Note: the PDK is modified. The flow below ran on ASAP7 with modified .lib files, in which the cells' delays, pin capacitances and power were randomly rescaled. The results are therefore not those of the original ASAP7. The other PDK files (.lef, .gds, wire RC) are unchanged.

<file path="config.mk">
export PLATFORM = asap7
export DESIGN_NAME = srt4_seq
export DESIGN_NICKNAME = d
export VERILOG_FILES = /design/src/rtl/srt4_pkg.sv /design/src/rtl/srt4_seq_capture.sv /design/src/rtl/srt4_seq.sv
export SDC_FILE = /design/constraint.sdc
export NUM_CORES = 1
export LEC_CHECK = 0
export BUFFER_PORTS_ARGS = -buffer_cell BUFx4_ASAP7_75t_R
export CORE_MARGIN = 1
export CORE_UTILIZATION = 55
export CORNER = TC
export CTS_CLUSTER_DIAMETER = 8
export DETAILED_ROUTE_END_ITERATION = 8
export PLACE_DENSITY_LB_ADDON = 0.08
export SYNTH_ARGS = -nofsm -noshare
export SYNTH_HDL_FRONTEND = slang
export SYNTH_SLANG_ARGS = --single-unit
export TC_NLDM_LIB_FILES = /design/modified/asap7sc7p5t_AO_RVT_TT_nldm_211120.lib /design/modified/asap7sc7p5t_INVBUF_RVT_TT_nldm_220122.lib /design/modified/asap7sc7p5t_OA_RVT_TT_nldm_211120.lib /design/modified/asap7sc7p5t_SIMPLE_RVT_TT_nldm_211120.lib /design/modified/asap7sc7p5t_SEQ_RVT_TT_nldm_220123.lib
export TNS_END_PERCENT = 50
</file>
<file path="constraint.sdc">
# times in ps, capacitances in fF
create_clock -name clk -period 390 [get_ports clk]
set_clock_uncertainty 20 [all_clocks]
set_input_delay 78 -clock clk [delete_from_list [all_inputs] [get_ports clk]]
set_output_delay 78 -clock clk [all_outputs]
set_load 5 [all_outputs]
</file>
<file path="src/rtl/srt4_pkg.sv">
// srt4_pkg: shared state encoding, response error codes and WAIT timeout limit for srt4_seq.
package srt4_pkg;
  typedef enum logic [2:0] {IDLE, LOAD_HI, LOAD_LO, LOAD_DIV, WAIT, RESP} state_t;
  localparam logic [1:0] ERR_OK  = 2'b00;
  localparam logic [1:0] ERR_DZ  = 2'b01;
  localparam logic [1:0] ERR_OVF = 2'b10;
  localparam logic [1:0] ERR_TMO = 2'b11;
  localparam logic [7:0] SRT4_SEQ_TIMEOUT = 8'd255;
endpackage

</file>
<file path="src/rtl/srt4_seq_capture.sv">
// srt4_seq_capture: one-byte divider outbus history plus quotient/remainder result registers.
module srt4_seq_capture (
  input  logic       clk,
  input  logic       rst,
  input  logic [7:0] div_outbus,
  input  logic       cap,
  input  logic       ld,
  input  logic [7:0] ld_quot,
  input  logic [7:0] ld_rem,
  output logic [7:0] quot,
  output logic [7:0] rem
);
  logic [7:0] hist_q, hist_d, quot_q, quot_d, rem_q, rem_d;
  always_comb begin
    hist_d = div_outbus;
    quot_d = ld ? ld_quot : cap ? hist_q : quot_q;
    rem_d  = ld ? ld_rem : cap ? div_outbus : rem_q;
  end
  always_ff @(posedge clk or posedge rst) begin
    if (rst) begin
      hist_q <= 8'h00;
      quot_q <= 8'h00;
      rem_q  <= 8'h00;
    end else begin
      hist_q <= hist_d;
      quot_q <= quot_d;
      rem_q  <= rem_d;
    end
  end
  assign quot = quot_q;
  assign rem  = rem_q;
endmodule

</file>
<file path="src/rtl/srt4_seq.sv">
// srt4_seq: sequencer feeding an external srt4 divider over a byte bus and returning quotient/remainder.
// Define SRT4_SEQ_TIMEOUT_EN to abandon a WAIT that sees no div_end within SRT4_SEQ_TIMEOUT cycles.
module srt4_seq
  import srt4_pkg::*;
(
  input  logic        clk,
  input  logic        rst,
  input  logic        req_valid,
  output logic        req_ready,
  input  logic [15:0] req_dividend,
  input  logic [7:0]  req_divisor,
  output logic        rsp_valid,
  input  logic        rsp_ready,
  output logic [7:0]  rsp_quotient,
  output logic [7:0]  rsp_remainder,
  output logic [1:0]  rsp_err,
  output logic        div_begin,
  output logic [7:0]  div_inbus,
  input  logic [7:0]  div_outbus,
  input  logic        div_end
);
  state_t      state_q, state_d;
  logic [15:0] dividend_q, dividend_d;
  logic [7:0]  divisor_q, divisor_d, div_inbus_q, div_inbus_d, ld_quot, ld_rem;
  logic [1:0]  err_q, err_d;
  logic        req_ready_q, req_ready_d, rsp_valid_q, rsp_valid_d, div_begin_q, div_begin_d, cap, ld;
`ifdef SRT4_SEQ_TIMEOUT_EN
  logic [7:0]  cnt_q, cnt_d;
`endif
  always_comb begin
    state_d    = state_q;
    dividend_d = dividend_q;
    divisor_d  = divisor_q;
    err_d      = err_q;
    cap        = 1'b0;
    ld         = 1'b0;
    ld_quot    = 8'h00;
    ld_rem     = 8'h00;
`ifdef SRT4_SEQ_TIMEOUT_EN
    cnt_d      = cnt_q;
`endif
    case (state_q)
      IDLE: if (req_valid) begin
        dividend_d = req_dividend;
        divisor_d  = req_divisor;
        if (req_divisor == 8'h00) begin
          state_d = RESP;
          ld      = 1'b1;
          ld_quot = 8'hFF;
          ld_rem  = req_dividend[7:0];
          err_d   = ERR_DZ;
        end else if (req_dividend[15:8] >= req_divisor) begin
          state_d = RESP;
          ld      = 1'b1;
          ld_quot = 8'hFF;
          err_d   = ERR_OVF;
        end else state_d = LOAD_HI;
      end
      LOAD_HI: state_d = LOAD_LO;
      LOAD_LO: state_d = LOAD_DIV;
      LOAD_DIV: begin
        state_d = WAIT;
`ifdef SRT4_SEQ_TIMEOUT_EN
        cnt_d   = 8'h00;
`endif
      end
      WAIT: if (div_end) begin
        cap     = 1'b1;
        err_d   = ERR_OK;
        state_d = RESP;
      end
`ifdef SRT4_SEQ_TIMEOUT_EN
      else begin
        cnt_d = cnt_q + 8'd1;
        if (cnt_d == SRT4_SEQ_TIMEOUT) begin
          state_d = RESP;
          ld      = 1'b1;
          err_d   = ERR_TMO;
        end
      end
`endif
      RESP: if (rsp_ready) state_d = IDLE;
      default: state_d = IDLE;
    endcase
    // Outputs are registered from the next state so they line up with the state they describe.
    req_ready_d = state_d == IDLE;
    rsp_valid_d = state_d == RESP;
    div_begin_d = state_d == LOAD_HI;
    div_inbus_d = state_d == LOAD_HI  ? dividend_d[15:8] :
                  state_d == LOAD_LO  ? dividend_d[7:0]  :
                  state_d == LOAD_DIV ? divisor_d        : 8'h00;
  end
  always_ff @(posedge clk or posedge rst) begin
    if (rst) begin
      state_q     <= IDLE;
      dividend_q  <= 16'h0000;
      divisor_q   <= 8'h00;
      err_q       <= ERR_OK;
      req_ready_q <= 1'b1;
      rsp_valid_q <= 1'b0;
      div_begin_q <= 1'b0;
      div_inbus_q <= 8'h00;
`ifdef SRT4_SEQ_TIMEOUT_EN
      cnt_q       <= 8'h00;
`endif
    end else begin
      state_q     <= state_d;
      dividend_q  <= dividend_d;
      divisor_q   <= divisor_d;
      err_q       <= err_d;
      req_ready_q <= req_ready_d;
      rsp_valid_q <= rsp_valid_d;
      div_begin_q <= div_begin_d;
      div_inbus_q <= div_inbus_d;
`ifdef SRT4_SEQ_TIMEOUT_EN
      cnt_q       <= cnt_d;
`endif
    end
  end
  srt4_seq_capture u_capture (
    .clk        (clk),
    .rst        (rst),
    .div_outbus (div_outbus),
    .cap        (cap),
    .ld         (ld),
    .ld_quot    (ld_quot),
    .ld_rem     (ld_rem),
    .quot       (rsp_quotient),
    .rem        (rsp_remainder)
  );
  assign req_ready = req_ready_q;
  assign rsp_valid = rsp_valid_q;
  assign rsp_err   = err_q;
  assign div_begin = div_begin_q;
  assign div_inbus = div_inbus_q;
endmodule

</file>
<file path="asap7_excerpts/config.mk">
# Excerpt of asap7/config.mk
# The design's config.mk overrides what is set with ?=.
export DONT_USE_CELLS          = *x1p*_ASAP7* *xp*_ASAP7*
export DONT_USE_CELLS          += SDF* ICG*
export PLACE_DENSITY ?= 0.60
export MIN_ROUTING_LAYER       ?= M2
export MIN_CLK_ROUTING_LAYER   ?= M4
export MAX_ROUTING_LAYER       ?= M7
</file>
<file path="asap7_excerpts/tech.lef">
# Excerpt of asap7/lef/asap7_tech_1x_201209.lef
LAYER M1
  TYPE ROUTING ;
  DIRECTION VERTICAL ;
  PITCH 0.036 ;
  WIDTH 0.018 ;
END M1
LAYER M2
  TYPE ROUTING ;
  DIRECTION HORIZONTAL ;
  WIDTH 0.018 ;
  PITCH 0.045 0.036 ;
END M2
LAYER M3
  TYPE ROUTING ;
  DIRECTION VERTICAL ;
  PITCH 0.036 ;
  WIDTH 0.018 ;
END M3
LAYER M4
  TYPE ROUTING ;
  DIRECTION HORIZONTAL ;
  PITCH 0.048 ;
  WIDTH 0.024 ;
END M4
LAYER M5
  TYPE ROUTING ;
  DIRECTION VERTICAL ;
  PITCH 0.048 ;
  WIDTH 0.024 ;
END M5
LAYER M6
  TYPE ROUTING ;
  DIRECTION HORIZONTAL ;
  PITCH 0.064 ;
  WIDTH 0.032 ;
END M6
LAYER M7
  TYPE ROUTING ;
  DIRECTION VERTICAL ;
  PITCH 0.064 ;
  WIDTH 0.032 ;
  TYPE ROUTING ;
  DIRECTION VERTICAL ;
END M7
# Excerpt of asap7/lef/asap7sc7p5t_28_R_1x_220121a.lef
SITE asap7sc7p5t
  CLASS CORE ;
  SIZE 0.054 BY 0.270 ;
END asap7sc7p5t
</file>
<file path="asap7_excerpts/setRC.tcl">
# Excerpt of asap7/setRC.tcl
# Resistance in kohm and capacitance in fF, per um of wire. Final timing uses extracted values instead.
set_layer_rc -layer M2 -resistance 4.62311E-02 -capacitance 1.84542E-01
set_layer_rc -layer M3 -resistance 3.63251E-02 -capacitance 1.53955E-01
set_layer_rc -layer M4 -resistance 2.03083E-02 -capacitance 1.89434E-01
set_layer_rc -layer M5 -resistance 1.93005E-02 -capacitance 1.71593E-01
set_layer_rc -layer M6 -resistance 1.18619E-02 -capacitance 1.76146E-01
set_layer_rc -layer M7 -resistance 1.25311E-02 -capacitance 1.47030E-01
set_wire_rc -signal -resistance 3.23151E-02 -capacitance 1.73323E-01
set_wire_rc -clock -resistance 5.13971E-02 -capacitance 1.44549E-01
</file>
<file path="asap7_excerpts/modified/cells.lib">
/* modified .lib: these are not the original PDK's values */
/* Excerpt of the modified library that the flow read. Cells: for some kinds of gate, the type with
   the most total area after synthesis of the first run. Some cells of the worst setup path after
   synthesis of the first run are included. Delay tables are given for some arcs of that path, cut
   to the rows and columns near its slews and loads. Where several tables fit an arc's edges, the
   slowest sets its delay; tables that set no delay on this path are left out. Further tables are
   examples, with their first few index points only. All files have the units and conditions of the
   first. Other cells, attributes and tables are omitted. */
/* /design/modified/asap7sc7p5t_AO_RVT_TT_nldm_211120.lib (modified) */
library (asap7sc7p5t_AO_RVT_TT_nldm_211120) {
  delay_model : table_lookup;
  capacitive_load_unit (1,ff);
  leakage_power_unit : "1pW";
  time_unit : "1ps";
  voltage_unit : "1V";
  input_threshold_pct_fall : 50;
  input_threshold_pct_rise : 50;
  nom_voltage : 0.7;
  output_threshold_pct_fall : 50;
  output_threshold_pct_rise : 50;
  slew_lower_threshold_pct_fall : 10;
  slew_lower_threshold_pct_rise : 10;
  slew_upper_threshold_pct_fall : 90;
  slew_upper_threshold_pct_rise : 90;
  lu_table_template (delay_template_7x7_x1) {
    variable_1 : input_net_transition;
    variable_2 : total_output_net_capacitance;
  }
  power_lut_template (power_template_7x7_x1) {
    variable_1 : input_transition_time;
    variable_2 : total_output_net_capacitance;
  }
  cell (AO21x1_ASAP7_75t_R) {
    area : 0.08748;
    leakage_power () {
      value : 116.48;
    }
    pin (Y) {
      direction : output;
      function : "(A1 * A2) + (B)";
      internal_power () {
        related_pin : "B";
        when : "(!A1 * !A2)";
        rise_power (power_template_7x7_x1) {
          index_1 ("5, 10, 20");
          index_2 ("0.72, 1.44");
          values ( \
            "0.0909648, 0.0946134", \
            "0.0872208, 0.0906633", \
            "0.0835524, 0.0864537" \
          );
        }
      }
    }
    pin (A1) {
      direction : input;
      capacitance : 0.639429;
    }
    pin (A2) {
      direction : input;
      capacitance : 0.655523;
    }
    pin (B) {
      direction : input;
      capacitance : 0.656348;
    }
  }
  cell (AO221x1_ASAP7_75t_R) {
    area : 0.1458;
    pin (Y) {
      direction : output;
      function : "(A1 * A2) + (B1 * B2) + (C)";
      timing () {
        related_pin : "C";
        timing_sense : positive_unate;
        timing_type : combinational;
        when : "(A1 * !A2 * B1 * !B2)";
        cell_fall (delay_template_7x7_x1) {
          index_1 ("10, 20");
          index_2 ("0.72, 1.44");
          values ( \
            "33.3261, 37.2488", \
            "36.0044, 39.9451" \
          );
        }
      }
    }
    pin (A1) {
      direction : input;
      capacitance : 0.542696;
    }
    pin (A2) {
      direction : input;
      capacitance : 0.503247;
    }
    pin (B1) {
      direction : input;
      capacitance : 0.595511;
    }
    pin (B2) {
      direction : input;
      capacitance : 0.557697;
    }
    pin (C) {
      direction : input;
      capacitance : 0.553907;
    }
  }
}
/* /design/modified/asap7sc7p5t_INVBUF_RVT_TT_nldm_220122.lib (modified) */
library (asap7sc7p5t_INVBUF_RVT_TT_nldm_211120) {
  lu_table_template (delay_template_7x7_x1) {
    variable_1 : input_net_transition;
    variable_2 : total_output_net_capacitance;
  }
  cell (BUFx2_ASAP7_75t_R) {
    area : 0.0729;
    leakage_power () {
      value : 133.697;
    }
    pin (Y) {
      direction : output;
      function : "A";
    }
    pin (A) {
      direction : input;
      capacitance : 0.625106;
    }
  }
  cell (BUFx6f_ASAP7_75t_R) {
    area : 0.1458;
    pin (Y) {
      direction : output;
      function : "A";
      timing () {
        related_pin : "A";
        timing_sense : positive_unate;
        timing_type : combinational;
        cell_fall (delay_template_7x7_x1) {
          index_1 ("5, 10, 20, 40");
          index_2 ("2.88, 5.76, 11.52");
          values ( \
            "15.6972, 17.9233, 21.6455", \
            "17.5089, 19.7368, 23.4666", \
            "21.0478, 23.2441, 26.9742", \
            "27.001, 29.3063, 33.166" \
          );
        }
      }
    }
    pin (A) {
      direction : input;
      capacitance : 1.40736;
    }
  }
  cell (INVx1_ASAP7_75t_R) {
    area : 0.04374;
    leakage_power () {
      value : 94.1322;
    }
    pin (Y) {
      direction : output;
      function : "!A";
      timing () {
        related_pin : "A";
        timing_sense : negative_unate;
        timing_type : combinational;
        cell_fall (delay_template_7x7_x1) {
          index_1 ("5, 10");
          index_2 ("1.44, 2.88");
          values ( \
            "6.2132, 9.67779", \
            "7.5181, 10.9792" \
          );
        }
      }
    }
    pin (A) {
      direction : input;
      capacitance : 0.867899;
    }
  }
}
/* /design/modified/asap7sc7p5t_OA_RVT_TT_nldm_211120.lib (modified) */
library (asap7sc7p5t_OA_RVT_TT_nldm_211120) {
  lu_table_template (delay_template_7x7_x1) {
    variable_1 : input_net_transition;
    variable_2 : total_output_net_capacitance;
  }
  cell (OA22x2_ASAP7_75t_R) {
    area : 0.1458;
    pin (Y) {
      direction : output;
      function : "(A1 * B1) + (A1 * B2) + (A2 * B1) + (A2 * B2)";
      timing () {
        related_pin : "B2";
        timing_sense : positive_unate;
        timing_type : combinational;
        when : "(A1 * !A2 * !B1)";
        cell_fall (delay_template_7x7_x1) {
          index_1 ("5, 10, 20, 40");
          index_2 ("1.44, 2.88");
          values ( \
            "21.325, 24.3486", \
            "22.567, 25.587", \
            "25.1779, 28.1915", \
            "30.4099, 33.4247" \
          );
        }
      }
    }
    pin (A1) {
      direction : input;
      capacitance : 0.667627;
    }
    pin (A2) {
      direction : input;
      capacitance : 0.714753;
    }
    pin (B1) {
      direction : input;
      capacitance : 0.610185;
    }
    pin (B2) {
      direction : input;
      capacitance : 0.676684;
    }
  }
  cell (OAI22x1_ASAP7_75t_R) {
    area : 0.1458;
    leakage_power () {
      value : 304.383;
    }
    pin (Y) {
      direction : output;
      function : "(!A1 * !A2) + (!B1 * !B2)";
    }
    pin (A1) {
      direction : input;
      capacitance : 1.30573;
    }
    pin (A2) {
      direction : input;
      capacitance : 1.474;
    }
    pin (B1) {
      direction : input;
      capacitance : 1.19407;
    }
    pin (B2) {
      direction : input;
      capacitance : 1.36858;
    }
  }
}
/* /design/modified/asap7sc7p5t_SIMPLE_RVT_TT_nldm_211120.lib (modified) */
library (asap7sc7p5t_SIMPLE_RVT_TT_nldm_211120) {
  lu_table_template (delay_template_7x7_x1) {
    variable_1 : input_net_transition;
    variable_2 : total_output_net_capacitance;
  }
  power_lut_template (power_template_7x7_x1) {
    variable_1 : input_transition_time;
    variable_2 : total_output_net_capacitance;
  }
  cell (AND2x2_ASAP7_75t_R) {
    area : 0.08748;
    leakage_power () {
      value : 305.563;
    }
    pin (Y) {
      direction : output;
      function : "(A * B)";
      timing () {
        related_pin : "A";
        timing_sense : positive_unate;
        timing_type : combinational;
        cell_rise (delay_template_7x7_x1) {
          index_1 ("5, 10");
          index_2 ("1.44, 2.88");
          values ( \
            "19.4254, 23.0074", \
            "20.6363, 24.2075" \
          );
        }
      }
    }
    pin (A) {
      direction : input;
      capacitance : 0.65249;
    }
    pin (B) {
      direction : input;
      capacitance : 0.710535;
    }
  }
  cell (NAND2x2_ASAP7_75t_R) {
    area : 0.1458;
    leakage_power () {
      value : 288.304;
    }
    pin (Y) {
      direction : output;
      function : "(!A) + (!B)";
      timing () {
        related_pin : "A";
        timing_sense : negative_unate;
        timing_type : combinational;
        cell_rise (delay_template_7x7_x1) {
          index_1 ("5, 10");
          index_2 ("1.44, 2.88, 5.76");
          values ( \
            "7.93716, 10.275, 14.6758", \
            "9.24116, 11.5471, 16.0853" \
          );
        }
      }
    }
    pin (A) {
      direction : input;
      capacitance : 2.22958;
    }
    pin (B) {
      direction : input;
      capacitance : 2.36584;
    }
  }
  cell (NOR2x1_ASAP7_75t_R) {
    area : 0.08748;
    leakage_power () {
      value : 110.785;
    }
    pin (Y) {
      direction : output;
      function : "(!A * !B)";
      internal_power () {
        related_pin : "B";
        rise_power (power_template_7x7_x1) {
          index_1 ("5, 10, 20");
          index_2 ("0.72, 1.44");
          values ( \
            "0.221239, 0.225574", \
            "0.214224, 0.220896", \
            "0.209408, 0.212964" \
          );
        }
      }
    }
    pin (A) {
      direction : input;
      capacitance : 1.23167;
    }
    pin (B) {
      direction : input;
      capacitance : 1.25113;
    }
  }
  cell (NOR2x2_ASAP7_75t_R) {
    area : 0.1458;
    pin (Y) {
      direction : output;
      function : "(!A * !B)";
      timing () {
        related_pin : "B";
        timing_sense : negative_unate;
        timing_type : combinational;
        cell_rise (delay_template_7x7_x1) {
          index_1 ("10, 20");
          index_2 ("1.44, 2.88, 5.76");
          values ( \
            "7.81386, 10.17, 14.7332", \
            "9.81828, 12.6479, 17.2123" \
          );
        }
      }
    }
    pin (A) {
      direction : input;
      capacitance : 2.37487;
    }
    pin (B) {
      direction : input;
      capacitance : 2.52252;
    }
  }
  cell (OR4x1_ASAP7_75t_R) {
    area : 0.10206;
    leakage_power () {
      value : 99.4861;
    }
    pin (Y) {
      direction : output;
      function : "(A) + (B) + (C) + (D)";
      timing () {
        related_pin : "A";
        timing_sense : positive_unate;
        timing_type : combinational;
        cell_rise (delay_template_7x7_x1) {
          index_1 ("5, 10");
          index_2 ("0.72, 1.44");
          values ( \
            "9.71748, 11.9248", \
            "10.9378, 13.1347" \
          );
        }
      }
    }
    pin (A) {
      direction : input;
      capacitance : 0.655793;
    }
    pin (B) {
      direction : input;
      capacitance : 0.60704;
    }
    pin (C) {
      direction : input;
      capacitance : 0.602555;
    }
    pin (D) {
      direction : input;
      capacitance : 0.623955;
    }
  }
  cell (TIEHIx1_ASAP7_75t_R) {
    area : 0.04374;
    leakage_power () {
      value : 1.31525;
    }
    pin (H) {
      direction : output;
      function : "1";
    }
  }
}
/* /design/modified/asap7sc7p5t_SEQ_RVT_TT_nldm_220123.lib (modified) */
library (asap7sc7p5t_SEQ_RVT_TT_nldm_220123) {
  lu_table_template (delay_template_7x7) {
    variable_1 : input_net_transition;
    variable_2 : total_output_net_capacitance;
  }
  power_lut_template (passive_power_template_7x1) {
    variable_1 : input_transition_time;
  }
  cell (DFFASRHQNx1_ASAP7_75t_R) {
    area : 0.37908;
    leakage_power () {
      value : 340.495;
    }
    pin (QN) {
      direction : output;
      function : "IQN";
      timing () {
        related_pin : "CLK";
        timing_sense : non_unate;
        timing_type : rising_edge;
        cell_rise (delay_template_7x7) {
          index_1 ("5, 10");
          index_2 ("0.72, 1.44, 2.88");
          values ( \
            "29.7459, 32.7541, 37.7009", \
            "30.7462, 33.7534, 38.7036" \
          );
        }
      }
    }
    pin (CLK) {
      direction : input;
      capacitance : 0.449012;
      internal_power () {
        when : "(!D * !RESETN * !SETN * !QN)";
        rise_power (passive_power_template_7x1) {
          index_1 ("5, 10");
          values ( \
            "0.312406, 0.309006" \
          );
        }
      }
    }
    pin (D) {
      direction : input;
      capacitance : 0.544829;
    }
    pin (RESETN) {
      direction : input;
      capacitance : 0.717596;
    }
    pin (SETN) {
      direction : input;
      capacitance : 1.04707;
    }
    ff (IQN,IQNN) {
      clear : "!SETN";
      clocked_on : "CLK";
      next_state : "!D";
      preset : "!RESETN";
    }
  }
}
</file>
Results with the modified .lib:
; ---- Word level (Yosys, flattened, before mapping)
; Cells that the tools add are included.
; Widths: inputs -> output; s select.
[totals]
reg_bits = 64
input_bits = 37
wordCells = 65
[classes]
magnitude_cmp = 1
eq_ne = 12
muxes = 35
n_reduce_logical = 6
[ops]
columns = operator, n
row1 = $mux 8, 16
row2 = $mux 16, 2
row3 = $pmux 3 s6, 1
row4 = $mux 3, 5
row5 = $eq 3x2->1 const B, 4
row6 = $eq 3x3->1 const B, 3
row7 = $ge 8x8->1, 1
row8 = $logic_not 8->1, 1
row9 = $mux 2, 4
row10 = $eq 3x1->1 const B, 2
row11 = $logic_not 3->1, 2
row12 = $mux 1, 6
row13 = $ne 2x2->1 const B, 2
row14 = $pmux 2 s2, 1
row15 = $reduce_and 4->1, 1
row16 = $reduce_bool 2->1, 2
row17 = $ne 3x3->1 const B, 1

; ---- Depth between registers and ports, before layout
; Gate-level depths: netlist of the first run.
[depth]
ltp_word = 9
depth_mapped = 8
depth_no_buf = 7

; ---- Hierarchy
; A second synthesis of the first run with hierarchy kept.
[hier_totals]
hier_cells = 275
area_unflattened_um2 = 40.547
[modules_own_cells]
columns = mod, n_inst, cells_each, area_per_inst_um2, seq_area_each_um2
row1 = srt4_seq, 1, 171, 24.640, 12.131
row2 = srt4_seq_capture, 1, 104, 15.907, 9.098

; ---- Worst setup path after synthesis of the first run
; Ideal clock, no wire load.
[synth_timing]
kind = in2reg
from = input req_dividend[10]
to = register u_capture.rem_q[1] (netlist: u_capture.rem[1])
setup_time_ps = 10.8
t_arrival_ps = 256.4
t_required_ps = 359.2
slack_ps = 102.8
stages = 8
n_path_buf = 1
path_cell_list = INVx1 -> OA211x2 -> AO221x1 -> OA22x2 -> OA21x2 -> BUFx6f -> OA211x2 -> NOR2x2
[synth_via]
elab_chain_cells = 6
[synth_lines]
columns = element, line
row1 = "start, declared", srt4_seq.sv:10  ; input logic [15:0] req_dividend,
row2 = $ge 8x8->1 (*), srt4_seq.sv:52  ; end else if (req_dividend[15:8] >= req_divisor) begin
row3 = $mux 1 (*), srt4_seq.sv:52
row4 = $mux 1 (*), srt4_seq.sv:46  ; if (req_divisor == 8'h00) begin
row5 = $mux 1 (*), srt4_seq.sv:43  ; IDLE: if (req_valid) begin
row6 = $mux 1 (*), srt4_seq.sv:42  ; case (state_q)
row7 = $mux 8 / $reduce_bool 2->1 (equally long branches), n/a
row8 = "end signal, assigned", srt4_seq_capture.sv:27  ; rem_q <= rem_d;
row9 = "end, declared", srt4_seq_capture.sv:13  ; logic [7:0] hist_q, hist_d, quot_q, quot_d, rem_q, rem_d;
; Every way passes the cells marked *; elsewhere a longest branch is shown, timed or not.
; A chain may end at the register's enable or synchronous reset.

; ---- Worst setup path in the final report of the first run
[layout_timing]
from = register state_q[2]
to = register err_q[1] (netlist: rsp_err[1])
[layout_via]
elab_chain_cells = 3
[layout_lines]
columns = element, line
row1 = "start, declared", srt4_seq.sv:22  ; state_t state_q, state_d;
row2 = "start signal, assigned", srt4_seq.sv:107  ; state_q <= state_d;
row3 = $eq 3x3->1 / $logic_not 3->1 (equally long branches), srt4_seq.sv:42
row4 = $ne 2x2->1 (no line) (tied with other cells), n/a
row5 = $reduce_and 4->1 (no line), n/a
row6 = "end signal, assigned", srt4_seq.sv:110  ; err_q <= err_d;
row7 = "end, declared", srt4_seq.sv:25  ; logic [1:0] err_q, err_d;
; Several ways; a longest one is shown, not always the timed one.

; ---- Cells and area after synthesis of the first run, for the excerpt's cell types
[synth_cell_usage]
columns = lib_cell, n, total_area_um2
row1 = DFFASRHQNx1, 56, 21.228
row2 = AO21x1, 32, 2.799
row3 = NOR2x1, 21, 1.837
row4 = INVx1, 40, 1.750
row5 = NAND2x2, 10, 1.458
row6 = OAI22x1, 9, 1.312
row7 = AND2x2, 13, 1.137
row8 = BUFx2, 8, 0.583
row9 = NOR2x2, 3, 0.437
row10 = OR4x1, 3, 0.306
row11 = BUFx6f, 2, 0.292
row12 = AO221x1, 1, 0.146
row13 = OA22x2, 1, 0.146
row14 = TIEHIx1, 1, 0.044
row15 = types not in the excerpt (21), 61, 6.911
row16 = total, 261, 40.387

; ---- Cell delays on the worst setup path before layout of the first run
; Ideal clock, no wire load.
[synth_launch]
kind = in2reg
input_arrival_ps = 78.0
[synth_arcs]
columns = lib_cell, pins, edges, input_transition_ps, load_cap_fF, arc_delay_ps, t_out_ps
row1 = INVx1, A to Y, rise to fall, 0.0, 1.81, 5.8, 83.8
row2 = OA211x2, A2 to Y, fall to fall, 9.8, 0.55, 24.9, 108.7
row3 = AO221x1, C to Y, fall to fall, 10.3, 0.67, 33.1, 141.9
row4 = OA22x2, B2 to Y, fall to fall, 13.0, 2.20, 24.9, 166.8
row5 = OA21x2, A1 to Y, fall to fall, 11.9, 2.81, 23.7, 190.5
row6 = BUFx6f, A to Y, fall to fall, 13.1, 10.79, 24.1, 214.6
row7 = OA211x2, B to Y, fall to fall, 16.8, 2.51, 34.5, 249.1
row8 = NOR2x2, B to Y, fall to rise, 15.8, 0.54, 7.3, 256.4
[synth_capture]
t_arrival_ps = 256.4
t_required_ps = 359.2
slack_ps = 102.8

Results with the modified .lib:
==> results.sh, run 1 <==
export IMPL_status="completed"
export IMPL_cp_slowest_stage_delay_ps=66
export IMPL_drc=0
export IMPL_synth_cells_most_frequent="DFFASRHQNx1 (56), INVx1 (40), AO21x1 (32)"
export IMPL_slowest_stage="DFFASRHQNx1"
export IMPL_drtIter0Drc=41
export IMPL_crit_fanout=20
export IMPL_crit_required_ps=417
export IMPL_setup_violations=0
export IMPL_rsz0062_at_grt="no"
export IMPL_drt_first_pass_iters=3
export IMPL_grt_pass1_vias=2762
export IMPL_multi_input_area_um2=15.73
export IMPL_whs_ps=8.090
export IMPL_pwr_share_seq=0.426
export IMPL_synth_seq_cells=56
export IMPL_vias_per_cell=6.403
export IMPL_portBuffers=65
export IMPL_dp_cells=434
export IMPL_ant_nets=0
export IMPL_synth_main_ff_cell="DFFASRHQNx1"
export IMPL_core_area_um2=71.41
export IMPL_initial_core_util=0.5655
export IMPL_synthTopCellsByArea="DFFASRHQNx1 (53%), AO21x1 (6.9%), NOR2x1 (4.5%), INVx1 (4.3%), NAND2x2 (3.6%)"
export IMPL_fin_cells=442
export IMPL_die_area_um2=111.7
export IMPL_p_switching_mw=0.3594
export IMPL_synth_cells=261
export IMPL_critical_path_cell_chain="INVx1, OR3x2, OR3x1, OA21x2, BUFx6f, NOR2x1, OR2x2"
export IMPL_die_x_um=10.57
export IMPL_antenna_cells=0
export IMPL_num_io_pins=66
export IMPL_yosys_area_top_type_share=0.5256
export IMPL_wl_per_cell_um=1.774
export IMPL_rows=31
export IMPL_min_delay_path_class="in -> reg"
export IMPL_ir_worst_vdd_mv=3.552
export IMPL_register_area_um2=21.23
export IMPL_area_growth_pct=25.88
export IMPL_globalRouteTotalUtil=0.09156
export IMPL_cts_tree="built"
export IMPL_yosysWarnings=1
export IMPL_hold_viol_final=0
export IMPL_htreeDepth=2
export IMPL_clockBufferDepth=2
export IMPL_post_synth_top_count_cell="DFFASRHQNx1"
export IMPL_tns_ps=0
export IMPL_swShare=0.4196
export IMPL_worst_pin_slew_ps=140.3
export IMPL_place_hpwl_um=603.9
export IMPL_start_kind="flop"
export IMPL_root_buffer="BUFx2"
export IMPL_ys_seq_area_frac=0.5256
export IMPL_crit_arrival_ps=336
export IMPL_p_int_mw=0.4971
export IMPL_slew_violations=0
export IMPL_finalWirelength_um=784
export IMPL_grt_pass1_wl_mm=1.293
export IMPL_synthesis_area_um2=40.39
export IMPL_grt_max_degree=41
export IMPL_die_height_um=10.57
export IMPL_fin_crit_sh=0.7921
export IMPL_netlist_cell_type_count=35
export IMPL_fillerInstances=398
export IMPL_p_leak_nw=42.88
export IMPL_maxSlewHeadroom=0.5616
export IMPL_clk_pin_slew_ps=47
export IMPL_grt_overflow=0
export IMPL_cts_sinks=56
export IMPL_end_kind="flop"
export IMPL_fmax_mhz=3237
export IMPL_cts_made_buffers=5
export IMPL_drive_above_1_share=0.3526
export IMPL_power_density_nw_per_um2=16850
export IMPL_vias=2830
export IMPL_synth_area_per_cell_um2=0.1547
export IMPL_cts_resized=0
export IMPL_period_needed_ps=308.9
export IMPL_layout_nets=416
export IMPL_synthArstFlopShare=1.000
export IMPL_pwr_share_comb=0.498
export IMPL_hold_buffers=0
export IMPL_post_synth_top_area_cell="DFFASRHQNx1"
export IMPL_place_gp_congestion=0.5424
export IMPL_clkPwrFrac=0.075
export IMPL_clock_latency_ps=60
export IMPL_maxCapViolCount=0
export IMPL_critical_path_class="reg -> reg"
export IMPL_cts_post_setup_buffers_inserted=0
final timing paths:
kind	start	to	slack [ps]	cells past startpoint
hold / removal	div_outbus[5]	u_capture.hist_q[5]	8	1
setup / recovery	state_q[2]	rsp_err[1]	81	7
hold reg to reg	rsp_err[0]	rsp_err[0]	29	2
setup reg to reg	state_q[2]	rsp_err[1]	81	7
max in group asynchronous	rst	div_inbus[0]	210	3
min in group asynchronous	rst	u_capture.rem[4]	40	2
sequential cells by signal, indices dropped and copies added, names as in the netlist, 2 cells and up:
register,count
u_capture.quot,8
u_capture.hist_q,8
dividend_q,8
divisor_q,8
u_capture.rem,8
rsp_err,2
div_inbus,8
state_q,3
power groups by stage:
stage	Clock [mW]	Combinational, mW	Sequential (mW)
global placement	0	0.422	0.372
detailed placement	0	0.427	0.372
finish	0.0644	0.427	0.365
floorplan	0	0.347	0.358
CTS	0.0658	0.428	0.365
global route	0.0705	0.445	0.370
layer usage:
| layer | GRT usage | share of wire | up-vias | wire (um) |
|---|---|---|---|---|
| M6 | 0 | 0 | 0 | 0 |
| M5 | 0.03609 | 0.054 | 0 | 42 |
| M4 | 0.02884 | 0.11 | 44 | 90 |
| M7 | 0 | 0 | - | 0 |
| M3 | 0.1825 | 0.49 | 201 | 387 |
| M1 | - | - | 1049 | - |
| M2 | 0.2023 | 0.34 | 1536 | 264 |
cells by family (layout without fill, tap and decap cells):
| family | Yosys count | after routing | synth area share |
|---|---|---|---|
| AOI/OAI and AO/OA | 75 | 75 | 0.2101 |
| buffers and inverters | 58 | 122 | 0.08375 |
| and+or+nand+nor | 71 | 71 | 0.1794 |
| other | 1 | 56 | 0.001083 |
| DFF | 56 | 56 | 0.5256 |
critical path, delay by kind of cell (launching register included):
family,cells,cell delay (ps)
and+or+nand+nor,4,89
buffers and inverters,2,66
DFF,1,66
AOI/OAI and AO/OA,1,49
area by class of cell:
cell class / count / area share
Multi-Input combinational cell: 146 / 0.3094
Clock inverter: 3 / 0.002868
Clock buffer: 5 / 0.007169
Inverter: 44 / 0.03900
Sequential cell: 56 / 0.4176
Tap cell: 62 / 0.03556
Tie cell: 56 / 0.04818
Timing Repair Buffer: 70 / 0.1402
metrics by stage:
| stage | cell area [um^2] | setup WS (ps) | util | total power [mW] |
|---|---|---|---|---|
| 6_report | 50.84 | 81.07 | 0.7119 | 0.8566 |
| 5_1_grt | 50.84 | 76.29 | 0.7119 | 0.8850 |
| 4_1_cts | 50.84 | 86.21 | 0.7119 | 0.8587 |
| 3_5_place_dp | 50.33 | 47.16 | 0.7048 | 0.7992 |
| 3_3_place_gp | 50.33 | 50.68 | 0.7048 | 0.7940 |
| 2_1_floorplan | 42.79 | 102.8 | - | 0.7054 |
cells in the final DEF (no fill, tap or decap), types with 3 or more instances in the layout:
cell type,instances
AO21x1,32
BUFx3,4
OR2x2,3
NAND2x1,8
OA211x2,7
TIEHIx1,56
INVx2,5
NAND2x2,10
AO32x2,4
BUFx2,5
OR4x1,3
BUFx4,65
INVx1,42
DFFASRHQNx1,56
OA21x2,4
NOR2x1,21
AO32x1,4
OAI22x1,9
AOI21x1,4
AND2x2,13
OA222x2,5
NOR2x2,3
No activity file was read; power rests on OpenSTA's default activity.
==> run 2: changes to the inputs <==
- CORE_UTILIZATION: 55 -> 50
- clock period: 390 -> 278 ps (I/O delays scaled with it)
Results with the modified .lib:
==> run 2 against run 1 <==
  * Critical path depth unchanged
  * Clock power up 42%
  * Worst setup slack worse by 67 ps
  * Largest cell class unchanged
==> results.sh, run 2 (synthesis results as in run 1) <==
export IMPL_slowest_stage="DFFASRHQNx1"
export IMPL_place_gp_congestion=0.5273
export IMPL_start_kind="flop"
export IMPL_p_leak_nw=45.84
export IMPL_rows=32
export IMPL_die_height_um=10.99
export IMPL_grt_pass1_vias=2699
export IMPL_root_buffer="BUFx2"
export IMPL_vias_per_cell=6.143
export IMPL_pwr_share_comb=0.508
export IMPL_worst_pin_slew_ps=98.46
export IMPL_place_hpwl_um=572.2
export IMPL_place_ws_ps=-18.22
export IMPL_fin_area_um2=53.03
export IMPL_area_growth_pct=31.30
export IMPL_grt_max_degree=57
export IMPL_drtIter0Drc=85
export IMPL_setup_violations=0
export IMPL_period_needed_ps=263.5
export IMPL_clockBufferDepth=2
export IMPL_hold_viol_final=0
export IMPL_end_kind="flop"
export IMPL_drive_above_1_share=0.3945
export IMPL_clock_latency_ps=59
export IMPL_num_io_pins=66
export IMPL_clkPwrFrac=0.075
export IMPL_cts_sinks=56
export IMPL_cts_made_buffers=5
export IMPL_slew_violations=0
export IMPL_maxSlewHeadroom=0.6923
export IMPL_swShare=0.4155
export IMPL_fmax_mhz=3795
export IMPL_ir_worst_vdd_mv=5.880
export IMPL_critical_path_class="reg -> reg"
export IMPL_core_area_um2=76.98
export IMPL_initial_core_util=0.5246
export IMPL_ant_nets=0
export IMPL_placed_area_um2=51.67
export IMPL_vias=2869
export IMPL_antenna_cells=0
export IMPL_status="completed"
export IMPL_min_delay_path_class="in -> reg"
export IMPL_pwr_share_seq=0.417
export IMPL_die_area_um2=120.7
export IMPL_layout_nets=440
export IMPL_dp_cells=448
export IMPL_crit_arrival_ps=291
export IMPL_drt_first_pass_iters=4
export IMPL_finalWirelength_um=765
export IMPL_fin_crit_sh=0.9478
export IMPL_grt_overflow=0
export IMPL_cp_slowest_stage_delay_ps=54
export IMPL_cts_tree="built"
export IMPL_clk_pin_slew_ps=49
export IMPL_rsz0062_at_grt="no"
export IMPL_critPathBufInv=2
export IMPL_final_cell_mix="BUFx4 (65), DFFASRHQNx1 (56), TIEHIx1 (56)"
export IMPL_final_setup_worst_slack_ps=14.51
export IMPL_portBuffers=65
export IMPL_grt_pass1_wl_mm=1.288
export IMPL_path_delay_family="simple AND/OR/NAND/NOR gates"
export IMPL_register_area_um2=21.23
export IMPL_crit_fanout=12
export IMPL_die_x_um=10.99
export IMPL_maxCapViolCount=0
export IMPL_cts_post_setup_buffers_inserted=0
export IMPL_multi_input_area_um2=15.73
export IMPL_mostFrequentLayoutCell="BUFx4"
export IMPL_cts_resized=0
export IMPL_drc=0
export IMPL_crit_required_ps=305
export IMPL_critical_path_cell_chain="INVx1, OR3x2, OR3x1, OA21x2, BUFx6f, NAND2x2, OA222x2"
export IMPL_globalRouteTotalUtil=0.08076
export IMPL_wl_per_cell_um=1.638
export IMPL_fillerInstances=451
export IMPL_fin_cells=467
export IMPL_p_int_mw=0.7095
export IMPL_p_switching_mw=0.5043
export IMPL_power_density_nw_per_um2=22890
export IMPL_htreeDepth=2
run 2: worst paths after layout:
check / startpoint / to / cells after the start / slack (ps)
worst min-delay path: div_outbus[4] / u_capture.hist_q[4] / 2 / 2
min in group asynchronous: rst / u_capture.hist_q[4] / 3 / 22
max in group asynchronous: rst / req_ready / 3 / 179
worst max-delay path: state_q[2] / u_capture.rem[7] / 7 / 15
worst min register to register: rsp_err[0] / rsp_err[0] / 2 / 29
worst max register to register: state_q[2] / u_capture.rem[7] / 7 / 15
run 2: power by group through the flow:
stage,Combinational [mW],Sequential [mW],Clock [mW]
after global routing,0.644,0.512,0.0986
after global placement,0.611,0.515,0
final,0.616,0.506,0.0916
after floorplan,0.487,0.503,0
after detailed placement,0.616,0.516,0
after CTS,0.619,0.506,0.0928
run 2: what timing repair did:
item,in CTS,in global routing
hold buffers,8,4
hold endpoints to repair,8,4
setup endpoints to repair,0,0
run 2: area by class of cell:
| class | count | share of cell area |
|---|---|---|
| flip-flops and latches | 56 | 0.4003 |
| tie cells | 56 | 0.04619 |
| multi-input cells | 146 | 0.2967 |
| clock buffers | 5 | 0.006874 |
| repair buffers | 94 | 0.1751 |
| clock inverters | 2 | 0.002200 |
| inverters | 44 | 0.03739 |
| well taps | 64 | 0.03519 |
run 2: metal layers:
| metal | track usage | wire (um) | vias up |
|---|---|---|---|
| M1 | - | - | 1096 |
| M2 | 0.1876 | 298 | 1581 |
| M3 | 0.1568 | 369 | 155 |
| M4 | 0.02742 | 65 | 37 |
| M5 | 0.02538 | 32 | 0 |
| M6 | 0 | 0 | 0 |
| M7 | 0 | 0 | - |
run 2: metrics by stage:
| stage | util | setup TNS [ps] | power, mW | hold WS [ps] |
|---|---|---|---|---|
| floorplan | - | 0 | 0.9896 | 28.38 |
| global placement | 0.6712 | -252.3 | 1.127 | 31.62 |
| detailed placement | 0.6712 | -281.6 | 1.132 | 30.63 |
| CTS | 0.6850 | 0 | 1.218 | 1.467 |
| global route | 0.6888 | 0 | 1.255 | 0.7932 |
| finish | 0.6888 | 0 | 1.214 | 2.459 |
==> run 3: changes to the inputs <==
- GPL_TIMING_DRIVEN: unset -> 0
Results with the modified .lib:
==> run 3 against run 2 <==
  * Final cell count increased by 0.86%
  * Clock power increased by 38%
  * Sequential power decreased by 1%
  * Flip-flop and latch count unchanged
  * Register-to-register slack improved by 2 ps
  * Count of clock-buffer cells in the layout increased by 2
  * Power increased by 3.8%
  * Critical path depth increased by 1
  * Fmax increased by 0.89%
  * Non-clock buffer count increased by 3
==> results.sh, run 3 (synthesis results as in run 1) <==
export IMPL_status="completed"
export IMPL_reg2reg_slack_ps=17
export IMPL_p_switching_mw=0.5148
export IMPL_final_cell_mix="BUFx4 (65), DFFASRHQNx1 (56), TIEHIx1 (56)"
export IMPL_crit_required_ps=306
export IMPL_antenna_cells=0
export IMPL_num_io_pins=66
export IMPL_cts_sinks=56
export IMPL_slew_violations=0
export IMPL_final_setup_worst_slack_ps=16.83
export IMPL_min_delay_path_class="in -> reg"
export IMPL_fin_area_um2=53.90
export IMPL_setup_violations=0
export IMPL_p_leak_nw=47.18
export IMPL_drive_above_1_share=0.4029
export IMPL_htreeDepth=2
export IMPL_top_usage_layer="M2"
export IMPL_drtIter0Drc=97
export IMPL_crit_fanout=10
export IMPL_cts_tree="built"
export IMPL_whs_path_depth=2
export IMPL_p_int_mw=0.7455
export IMPL_grt_max_degree=45
export IMPL_wl_per_cell_um=1.688
export IMPL_rows=32
export IMPL_fin_crit_sh=0.9395
export IMPL_layout_nets=443
export IMPL_rr_worst_depth=8
export IMPL_fin_cells=471
export IMPL_grt_pass1_wl_mm=1.293
export IMPL_m3_usage=0.1667
export IMPL_swShare=0.4084
export IMPL_fmax_mhz=3829
export IMPL_ir_worst_vdd_mv=5.846
export IMPL_hold_viol_final=0
export IMPL_dp_cells=446
export IMPL_mostFrequentLayoutCell="BUFx4"
export IMPL_vias=2930
export IMPL_grt_pass1_vias=2790
export IMPL_core_area_um2=76.98
export IMPL_fillerInstances=399
export IMPL_pwr_share_seq=0.397
export IMPL_end_kind="flop"
export IMPL_crit_arrival_ps=289
export IMPL_worst_pin_slew_ps=96.07
export IMPL_cts_made_buffers=5
export IMPL_globalRouteTotalUtil=0.08224
export IMPL_portBuffers=65
export IMPL_clkPwrFrac=0.100
export IMPL_root_buffer="BUFx2"
export IMPL_die_area_um2=120.7
export IMPL_startpoint="state_q[1]"
export IMPL_r2r_start="state_q[1]"
export IMPL_worstHoldStart="req_divisor[0]"
export IMPL_r2r_end="req_ready"
export IMPL_die_x_um=10.99
export IMPL_placed_area_um2=51.74
export IMPL_die_height_um=10.99
export IMPL_initial_core_util=0.5246
export IMPL_place_hpwl_um=613.3
export IMPL_place_gp_congestion=0.5379
export IMPL_area_growth_pct=33.46
export IMPL_clock_latency_ps=59
export IMPL_cts_post_setup_buffers_inserted=0
export IMPL_rsz0062_at_grt="no"
export IMPL_place_ws_ps=-25.84
export IMPL_maxSlewHeadroom=0.6998
export IMPL_clockBufferDepth=2
export IMPL_power_density_nw_per_um2=23380
export IMPL_vias_per_cell=6.221
export IMPL_ant_nets=0
export IMPL_cp_slowest_stage_delay_ps=38
export IMPL_drt_first_pass_iters=4
export IMPL_maxCapViolCount=0
export IMPL_m4_usage=0.02907
export IMPL_start_kind="flop"
export IMPL_critical_path_cell_chain="BUFx3, NAND2x1, OR3x2, OR3x1, OA21x2, BUFx6f, BUFx12f, AND4x2"
export IMPL_pwr_share_comb=0.503
export IMPL_clk_pin_slew_ps=51
export IMPL_critical_path_class="reg -> reg"
export IMPL_grt_overflow=0
export IMPL_finalWirelength_um=795
export IMPL_slowest_stage="DFFASRHQNx1"
export IMPL_drc=0
export IMPL_whs_endpoint="divisor_q[0]"
export IMPL_period_needed_ps=261.2
export IMPL_grt_m2_usage=0.1819
## run 3: power groups by stage
| stage | logic, mW | clock network (mW) | registers (mW) |
|---|---|---|---|
| floorplan | 0.487 | 0 | 0.503 |
| global placement | 0.624 | 0 | 0.510 |
| detailed placement | 0.632 | 0 | 0.510 |
| CTS | 0.635 | 0.128 | 0.500 |
| global route | 0.661 | 0.133 | 0.506 |
| finish | 0.634 | 0.126 | 0.500 |
## run 3: layer usage
layer | wire (um) | vias up
M6 | 0 | 0
M7 | 0 | -
M4 | 83 | 35
M2 | 286 | 1593
M1 | - | 1103
M3 | 394 | 199
M5 | 30 | 0
## run 3: worst max-delay path, delay by kind of cell (launching register included)
kind            cells  cell delay [ps]
compound gates      1               21
flops               1               38
simple gates        4               83
buf+inv             3               78
## run 3: how the worst max path moves through the flow
stage	endpoint	slack (ps)	cells past startpoint
6_report	req_ready	17	8
5_1_grt	u_capture.rem[2]	9	6
4_1_cts	u_capture.rem[2]	18	6
3_5_place_dp	req_ready	-26	9
3_3_place_gp	req_ready	-24	9
2_1_floorplan	u_capture.rem[1]	13	8
## run 3: final cells by class
class	count	area (um^2)	area share
clock buffers	7	0.8311	0.01542
clock inverters	1	0.08748	0.001623
multi-input cells	146	15.73	0.2919
plain buffers	14	1.400	0.02597
flip-flops and latches	56	21.23	0.3938
well taps	64	1.866	0.03462
repair buffers	83	8.311	0.1542
inverters	44	1.997	0.03706
tie cells	56	2.449	0.04544
## run 3: what timing repair did
item / in CTS / in global routing
gates resized for setup: 0 / 0
hold endpoints to repair: 20 / 5
hold buffers: 12 / 5
## run 3: per-stage QoR
stage / util / power (mW) / hold WS [ps] / TNS (ps)
global route: 0.7002 / 1.300 / 2.935 / 0
finish: 0.7002 / 1.260 / 6.986 / 0
detailed placement: 0.6722 / 1.142 / 31.99 / -425.7
floorplan: - / 0.9896 / 28.38 / 0
CTS: 0.6955 / 1.264 / 0.2052 / 0
global placement: 0.6663 / 1.134 / 31.52 / -388.7
